File: config.mk
export PLATFORM = ihp-sg13g2
export DESIGN_NAME = keypad_scan
export DESIGN_NICKNAME = d
export VERILOG_FILES = /design/src/rtl/keypad_scan.sv
export SDC_FILE = /design/constraint.sdc
export NUM_CORES = 1
export LEC_CHECK = 0
export ABC_AREA = 1
export BUFFER_PORTS_ARGS = -buffer_cell sg13g2_buf_4
export CELL_PAD_IN_SITES_DETAIL_PLACEMENT = 1
export CELL_PAD_IN_SITES_GLOBAL_PLACEMENT = 2
export CORE_MARGIN = 24
export CORE_UTILIZATION = 40
export CTS_CLUSTER_SIZE = 4
export DETAILED_ROUTE_END_ITERATION = 12
export PLACE_DENSITY = 0.83
export SLEW_MARGIN = 20
export SYNTH_ARGS = -nofsm -noshare
export SYNTH_HDL_FRONTEND = slang
export SYNTH_SLANG_ARGS = --single-unit
File: constraint.sdc
create_clock -name clk -period 3.7 [get_ports clk]
set_clock_uncertainty 0.2 [all_clocks]
set_input_delay 0 -clock clk [delete_from_list [all_inputs] [get_ports clk]]
set_output_delay 0 -clock clk [all_outputs]
set_load 0.01 [all_outputs]
File: src/rtl/keypad_scan.sv
// 4x4 matrix keypad scanner with debounce and a four-digit key history.
// Define KEYPAD_HEXMAP_EN to map row/column codes onto the printed keypad legend.
module keypad_scan #(
    parameter int SCAN_DIV       = 16,
    parameter int DEBOUNCE_SCANS = 4
) (
    input  logic        clk,
    input  logic        rst_n,
    input  logic [3:0]  col,
    input  logic        clr,
    output logic [3:0]  row,
    output logic [3:0]  key_code,
    output logic        key_valid,
    output logic [15:0] digits
);

    typedef enum logic [1:0] {
        SCAN     = 2'd0,
        DEBOUNCE = 2'd1,
        HELD     = 2'd2,
        RELEASE  = 2'd3
    } state_t;

    localparam logic [3:0] CNT_LAST = 4'(DEBOUNCE_SCANS - 1);

    logic [3:0]          col_meta;
    logic [3:0]          col_sync;
    logic [SCAN_DIV-1:0] div;
    logic                tick;

    state_t     state, state_next;
    logic [1:0] ridx, ridx_next;
    logic [1:0] cidx, cidx_next;
    logic [3:0] cnt, cnt_next;
    logic       accept;
    logic       any_low;
    logic       key_high;
    logic [1:0] low_idx;
    logic [3:0] code;

    // NOTE: sequential state uses non-blocking assignments so every flop samples pre-edge values.
    always_ff @(posedge clk) begin
        if (!rst_n) begin
            col_meta <= 4'hF;
            col_sync <= 4'hF;
            div      <= '0;
        end else begin
            col_meta <= col;
            col_sync <= col_meta;
            div      <= div + 1'b1;
        end
    end

    assign tick     = &div;
    assign any_low  = ~&col_sync;
    assign key_high = col_sync[cidx];

    always_comb begin
        low_idx = 2'd0;
        if (!col_sync[0])      low_idx = 2'd0;
        else if (!col_sync[1]) low_idx = 2'd1;
        else if (!col_sync[2]) low_idx = 2'd2;
        else if (!col_sync[3]) low_idx = 2'd3;
    end

    // State register
    always_ff @(posedge clk) begin
        if (!rst_n) begin
            state <= SCAN;
            ridx  <= 2'd0;
            cidx  <= 2'd0;
            cnt   <= 4'd0;
        end else begin
            state <= state_next;
            ridx  <= ridx_next;
            cidx  <= cidx_next;
            cnt   <= cnt_next;
        end
    end

    // NOTE: every combinational output gets a default first, so no path can infer a latch.
    always_comb begin
        state_next = state;
        ridx_next  = ridx;
        cidx_next  = cidx;
        cnt_next   = cnt;
        accept     = 1'b0;
        if (tick) begin
            unique case (state)
                SCAN: begin
                    if (any_low) begin
                        cidx_next  = low_idx;
                        cnt_next   = 4'd1;
                        state_next = DEBOUNCE;
                    end else begin
                        ridx_next = ridx + 2'd1;
                    end
                end
                DEBOUNCE: begin
                    if (!key_high) begin
                        if (cnt == CNT_LAST) begin
                            accept     = 1'b1;
                            state_next = HELD;
                        end else begin
                            cnt_next = cnt + 4'd1;
                        end
                    end else begin
                        state_next = SCAN;
                        ridx_next  = ridx + 2'd1;
                    end
                end
                HELD: begin
                    if (key_high) begin
                        cnt_next   = 4'd1;
                        state_next = RELEASE;
                    end
                end
                RELEASE: begin
                    if (key_high) begin
                        if (cnt == CNT_LAST) begin
                            state_next = SCAN;
                            ridx_next  = ridx + 2'd1;
                        end else begin
                            cnt_next = cnt + 4'd1;
                        end
                    end else begin
                        state_next = HELD;
                    end
                end
            endcase
        end
    end

    always_comb begin
        row = ~(4'b0001 << ridx);
`ifdef KEYPAD_HEXMAP_EN
        unique case ({ridx, cidx})
            4'h0: code = 4'h1;
            4'h1: code = 4'h2;
            4'h2: code = 4'h3;
            4'h3: code = 4'hA;
            4'h4: code = 4'h4;
            4'h5: code = 4'h5;
            4'h6: code = 4'h6;
            4'h7: code = 4'hB;
            4'h8: code = 4'h7;
            4'h9: code = 4'h8;
            4'hA: code = 4'h9;
            4'hB: code = 4'hC;
            4'hC: code = 4'hE;
            4'hD: code = 4'h0;
            4'hE: code = 4'hF;
            4'hF: code = 4'hD;
        endcase
`else
        code = {ridx, cidx};
`endif
    end

    // A clear that lands on an accept keeps only the new key.
    always_ff @(posedge clk) begin
        if (!rst_n) begin
            key_code  <= 4'd0;
            key_valid <= 1'b0;
            digits    <= 16'd0;
        end else begin
            key_valid <= accept;
            if (accept) key_code <= code;
            if (clr)
                digits <= accept ? {12'h000, code} : 16'd0;
            else if (accept)
                digits <= {digits[11:0], code};
        end
    end

endmodule

==> results of run 1 <==
-- per-stage QoR --
step                utilization  area, um2
finish                    0.512       5950
global placement          0.486       5660
detailed placement        0.486       5660
floorplan                     -       5260
CTS                       0.512       5950
global route              0.512       5950
-- layout by cell type, fill, tap and decap left out --
cell type / count
buf_1: 12
inv_8: 1
nand2b_1: 8
nand2_2: 7
buf_4: 40
nor3_1: 22
nand4_1: 3
dlygate4sd3_1: 10
nand2_1: 37
nand3_1: 16
and2_1: 3
nor2b_1: 2
nor2_1: 27
tiehi: 55
inv_1: 35
nor2_2: 21
nor2b_2: 4
dfrbpq_1: 55
a21oi_1: 16
nor3_2: 15
a21o_1: 1
o21ai_1: 9
a22oi_1: 2
-- logic make-up (layout without fill, tap and decap cells) --
family	Yosys count	after routing
flops	55	55
simple gates	165	165
buf+inv	44	98
compound gates	28	28
other cells	1	55
-- power by group through the flow --
stage	logic [mW]	clock network [mW]	registers, mW
after floorplan	0.0188	0	0.812
after global placement	0.0268	0	0.812
after detailed placement	0.0270	0	0.812
after CTS	0.0334	0.229	0.800
final	0.0338	0.215	0.801
after global routing	0.0389	0.250	0.799
-- state kept, by name, summed over array words and instances (netlist names) --
register	count
state	2
key_code	4
col_sync	4
key_valid	1
cnt	4
col_meta	4
ridx	2
div	16
digits	16
cidx	2
-- metal layers --
layer	up-vias	wire length, um	share of wire	global-route usage
Metal5	-	0	0	0
Metal4	0	21	0.0026	0
Metal3	6	3420	0.42	0.0707
Metal2	869	4650	0.57	0.125
Metal1	1148	-	-	-
-- final cells by class --
class                           instances  area [um2]
Clock inverter                          1        5.44
Clock buffer                            9         131
Tie cell                               55         399
Multi-Input combinational cell        193        1820
Inverter                               35         203
Sequential cell                        55        2690
Timing Repair Buffer                   53         700
Fill cell                             802        5680
-- path summary, 6_finish.rpt --
check                                 start     endpoint  slack (ps)  depth (start not counted)
worst max-delay path                 div[0]    digits[8]        1440                         12
worst min-delay path            col_meta[1]  col_sync[1]          70                          1
worst max register to register       div[0]    digits[8]        1440                         12
worst min register to register  col_meta[1]  col_sync[1]          70                          1
==> impl_results.md, run 1 <==
- Status: finished, final reports clean
- GRT Overall Usage: 0.0474
- Post-synth cell types: 24
- Fraction of the mapped netlist area in compound gates: 0.0536
- Setup-failing EPs final: 0
- H-tree Lvls: 3
- Worst Path Buf+Inv: 3
- Share of post-route cells with drive strength above 1: 0.219
- Syn_area_per_cell: between 15 and 20 um2
- Worst path arrival time: between 2000 and 2500 ps
- P_int: ~0.90 mW
- WP data required: about 3600 ps
- Yosys top cell by area: dfrbpq_1
- Largest family of logic cells by synthesized area: simple AND/OR/NAND/NOR gates
- Inst Count DP: about 380
- Die width: between 150 and 200 um
- Slowest stage delay, CP: 250 ps
- WL per Instance: 20.2 um
- Minimum clock period: between 2000 and 2500 ps
- Max-fanout violation count: 0
- Initial antenna violation count: 0
- Seq pwr share: 0.763
- Post-synthesis xor/xnor area fraction: 0
- Core Area: about 0.012 mm2
- Row Count: 28
- GR Overflow Total: 0
- Clock transition time at the flip-flop clock pins of the worst setup and hold paths: 50 ps
- Io pins: 32
- Nets: a little over 400
- Unrepaired setup endpoints after global routing: false
- Antenna diodes: 0
- CTS max path bufs: 2
- Setup ws final: 1440 ps
- Post-DRT Antenna Nets: 0
- Die Height: roughly 160 um
- Fin. max-slew vios: 0
- Fin. Hold Viols: 0
- Routability Congestion: 0.476
- Area contributors post-synth: dfrbpq_1 55%, nand2_1 5.5%, nor3_2 5.0%, nor2_2 4.7%, nor3_1 4.1%
- Slew HR: 0.871
- CP startpoint kind: flop
- Clock latency on the worst-skew pair: between 200 and 250 ps
- CP endpoint kind: flop
- Sequential-to-total area share from yosys stat: 0.553
- Starting Density: 0.419
- Clk pwr share: 0.205
- Drt initial violations: 47
- Post-synthesis simple-gate area fraction: 0.320
- DRC Markers: 0
- Most common cell in the netlist: dfrbpq_1
- Pwr Total: around 1.0 mW
- Crit-path slowest cell: nand3_1
- Layout overhead on the synthesized area: 22.3%
- Cells after Synth: about 290
- Cell family with the largest share of critical-path delay: simple AND/OR/NAND/NOR gates
- PortBufs: 31
- Setup TNS: 0 ps
- CTS sink count: 55
- Full die area: between 0.02 and 0.03 mm2
- Top post-synthesis cells by count: 55 x dfrbpq_1, 37 x nand2_1, 34 x inv_1, 27 x nor2_1, 22 x nor3_1
- Leak: 348 nW
- Mux cell area share after synthesis: 0
- Tap cells: 0
- Critical path type: flop to flop
- Vias after detailed routing: 2023
- Vias in the first global route: 2216
- Slew @ Worst Pin: between 300 and 400 ps
- # Max-Cap Violations: 0
- Gate power share: 0.032
- PwrDens: roughly 180 mW/mm2
- Largest net degree at the start of global routing: 9
- HPWL after detailed placement: approximately 6300 um
- Period utilization: 0.612
- Post-synth top area share: 0.553
- Routed vias/inst: approximately 5.0
- First-pass GRT wire length: around 13000 um
- Peak Freq: about 0.44 GHz
- Worst-path fanout max: 8
- DP Worst Slack: roughly 1400 ps
- CP Cell Sequence: nand2_2, nor3_2, nand3_1, nor3_2, nand3_1, nor3_2, nand3_1, inv_8, buf_1, buf_1, nand2_1, a21oi_1
- Post-cts hold buffer count: 10
- YS warnings: 1
- Number of synthesized register bits: 55
- CTS tree: built
- P_sw: ~0.14 mW
- Root Driver: buf_4
- TritonCTS Buffers: 9
- Hold WC Path Type: flop to flop
- Cts repair resizes: 0
- Commonest register cell after synthesis: dfrbpq_1
- Mapped cell area: between 0.004 and 0.005 mm2
- Number of setup buffers added after CTS: 0
- Number of iterations in the first detailed-routing pass: 4
- Non-Filler Instances: 401
- Hold Slack: around 70 ps
- Max IR drop VDD: 0.00150 V
- WL final: a little over 8000 um
- Switch share: 0.138
Power figures use the tool's default switching activity.
==> run 2: changes to the inputs <==
--- a/config.mk
+++ b/config.mk
@@ -10,10 +10,10 @@
 export CELL_PAD_IN_SITES_DETAIL_PLACEMENT = 1
 export CELL_PAD_IN_SITES_GLOBAL_PLACEMENT = 2
 export CORE_MARGIN = 24
-export CORE_UTILIZATION = 40
+export CORE_UTILIZATION = 35
 export CTS_CLUSTER_SIZE = 4
 export DETAILED_ROUTE_END_ITERATION = 12
-export PLACE_DENSITY = 0.83
+export PLACE_DENSITY = 0.77
 export SLEW_MARGIN = 20
 export SYNTH_ARGS = -nofsm -noshare
 export SYNTH_HDL_FRONTEND = slang
==> constraint.sdc (replaced) <==
create_clock -name clk -period 2 [get_ports clk]
set_clock_uncertainty 0.2 [all_clocks]
set_input_delay 0 -clock clk [delete_from_list [all_inputs] [get_ports clk]]
set_output_delay 0 -clock clk [all_outputs]
set_load 0.01 [all_outputs]
==> impl_results.md, run 2 (synthesized netlist as in run 1, its figures left out) <==
- Nets: 411 (+0.49%)
- Worst-path fanout max: 6 (-2)
- Setup TNS: 0 ps (unchanged)
- CTS tree: built
- GR Overflow Total: 0 (unchanged)
- Drt initial violations: 69 (+47%)
- Full die area: 0.0275 mm2 (+9.8%)
- Pwr Total: 1.94 mW (+85%)
- Fin. Hold Viols: 0 (unchanged)
- WL per Instance: 20.8 um (+3.2%)
- CP Cell Sequence: nand2_2, nor3_2, nand3_1, nor3_2, nand3_1, nor3_2, nand3_1, buf_2, inv_8, buf_2, nand2_1, a21oi_1
- Core Area: 0.0133 mm2 (+15%)
- Crit-path slowest cell: dfrbpq_1
- Most frequent cells in the layout: 55 x dfrbpq_1, 55 x tiehi, 41 x buf_4, 37 x nand2_1, 35 x inv_1
- Setup-failing EPs final: 0 (unchanged)
- CTS sink count: 55 (unchanged)
- Reg2reg end: digits[8]
- Initial antenna violation count: 0 (unchanged)
- Antenna diodes: 0 (unchanged)
- Clock transition time at the flip-flop clock pins of the worst setup and hold paths: 50 ps (about the same)
- Layout overhead on the synthesized area: 22.6%
- R2R Path Start: div[0]
- Worst Path Buf+Inv: 3 (unchanged)
- Clock latency on the worst-skew pair: 240 ps (about the same)
- Seq pwr share: 0.764 (about the same)
- Io pins: 32 (unchanged)
- Leak: 450 nW (+29%)
- Fin. max-slew vios: 0 (unchanged)
- Unrepaired setup endpoints after global routing: true
- Fill count: 955 (+19%)
- Max-fanout violation count: 0 (unchanged)
- Cell family with the largest share of critical-path delay: simple AND/OR/NAND/NOR gates
- Share of post-route cells with drive strength above 1: 0.236 (+0.0163)
- Clk pwr share: 0.204 (about the same)
- CTS max path bufs: 2 (unchanged)
- TritonCTS Buffers: 9 (unchanged)
- Switch share: 0.138 (+0.000157)
- Row Count: 30 (+7.1%)
- Setup crit end: digits[8]
- Max IR drop VDD: 0.00268 V (+79%)
- Reg2reg setup slack: 190 ps (-1250 ps)
- Number of iterations in the first detailed-routing pass: 4 (unchanged)
- Post-DRT Antenna Nets: 0 (unchanged)
- Worst path arrival time: 1720 ps (-450 ps)
- Die Height: 166 um (+4.8%)
- Largest net degree at the start of global routing: 9 (unchanged)
- Routability Congestion: 0.484 (+1.8%)
- HPWL after detailed placement: 6570 um (+4.3%)
- # Max-Cap Violations: 0 (unchanged)
- Worst setup path startpoint: div[0]
- CP endpoint kind: flop
- Vias in the first global route: 2218 (+0.090%)
- Root Driver: buf_4
- Critical path type: flop to flop
- Minimum clock period: 1810 ps (-450 ps)
- WP data required: 1910 ps (-1690 ps)
- P_sw: 0.268 mW (+85%)
- Die width: 166 um (+4.8%)
- First-pass GRT wire length: 13800 um (+3.2%)
- P_int: 1.67 mW (+85%)
- Hold WC Path Type: flop to flop
- Status: finished, final reports clean
- Slew @ Worst Pin: 252 ps (-70.7 ps)
- WL final: 8380 um (+3.7%)
- Biggest regs: digits: 16 flops, div: 16 flops
- Tap cells: 0 (unchanged)
- Period utilization: 0.907 (+0.295)
- H-tree Lvls: 3 (unchanged)
- Gate power share: 0.031 (about the same)
- Starting Density: 0.365 (-0.0534)
- Peak Freq: 0.551 GHz (+25%)
- Register-to-Register Path Depth: 12 (unchanged)
- DRC Markers: 0 (unchanged)
- Vias after detailed routing: 2001 (-1.1%)
- Levels on crit path: 12 (unchanged)
- Slew HR: 0.899 (+0.0282)
- Fin util: 0.448 (-0.0642)
- Slowest stage delay, CP: 210 ps (-40 ps)
- PortBufs: 31 (unchanged)
- GRT Overall Usage: 0.0432 (-0.00412)
- CP startpoint kind: flop
- PwrDens: 325 mW/mm2 (+84%)
- Routed vias/inst: 4.97 (-1.6%)
==> run 2: changes by cell type in the layout (fill, tap and decap cells not counted), sizes merged <==
cell,change
buf,+4
dlygate4sd3,-2
==> run 2: routing by layer <==
| metal | routed length (um) | track usage | vias up |
|---|---|---|---|
| Metal5 | 0 | 0 | - |
| Metal1 | - | - | 1152 |
| Metal3 | 3600 | 0.0673 | 2 |
| Metal4 | 22 | 0 | 0 |
| Metal2 | 4760 | 0.110 | 847 |
==> run 2: worst reg2reg max path: stages (launching register included) <==
cell	delay, ps
dfrbpq_1	210
nand2_2	70
nor3_2	140
nand3_1	150
nor3_2	130
nand3_1	130
nor3_2	130
nand3_1	100
buf_2	140
inv_8	40
buf_2	120
nand2_1	60
a21oi_1	60
==> run 2: worst min path at each step <==
stage	depth (start not counted)	slack (ps)	end	from
CTS	1	80	col_sync[1]	col_meta[1]
global route	1	90	col_sync[2]	col_meta[2]
global placement	2	-30	col_meta[3]	col[3]
detailed placement	2	-30	col_meta[3]	col[3]
floorplan	1	-100	col_meta[0]	col[0]
finish	1	80	col_sync[1]	col_meta[1]
==> run 2: cell type report <==
cell class              instances  area [um2]  area share
clock buffers                   9         131      0.0219
clock inverters                 1        5.44    0.000912
inverters                      35         203      0.0340
multi-input cells             193        1820       0.305
flip-flops and latches         55        2690       0.451
tie cells                      55         399      0.0669
repair buffers                 55         715       0.120
==> run 2: power by group through the flow <==
| stage | clock network (mW) | logic (mW) | registers, mW |
|---|---|---|---|
| detailed placement | 0 | 0.0508 | 1.50 |
| floorplan | 0 | 0.0348 | 1.50 |
| global route | 0.462 | 0.0699 | 1.48 |
| CTS | 0.424 | 0.0604 | 1.48 |
| global placement | 0 | 0.0499 | 1.50 |
| finish | 0.396 | 0.0609 | 1.48 |
==> run 2: metrics by stage <==
step | setup WS (ps) | area, um2 | hold WS (ps) | cells
after global routing | 0.0830 | 5970 | 88.6 | 403
after floorplan | 401 | 5260 | -103 | 347
after global placement | 209 | 5680 | -28.9 | 383
after CTS | 95.8 | 5950 | 79.5 | 401
final | 187 | 5970 | 77.2 | 403
after detailed placement | 120 | 5680 | -31.0 | 383
==> run 2: timing repair <==
action                                  4_1_cts  5_1_grt
endpoints found under the setup margin        0       16
hold buffers                                  8        0
hold endpoints to repair                     29        0
setup buffers                                 0        2
resized for setup                             0        3
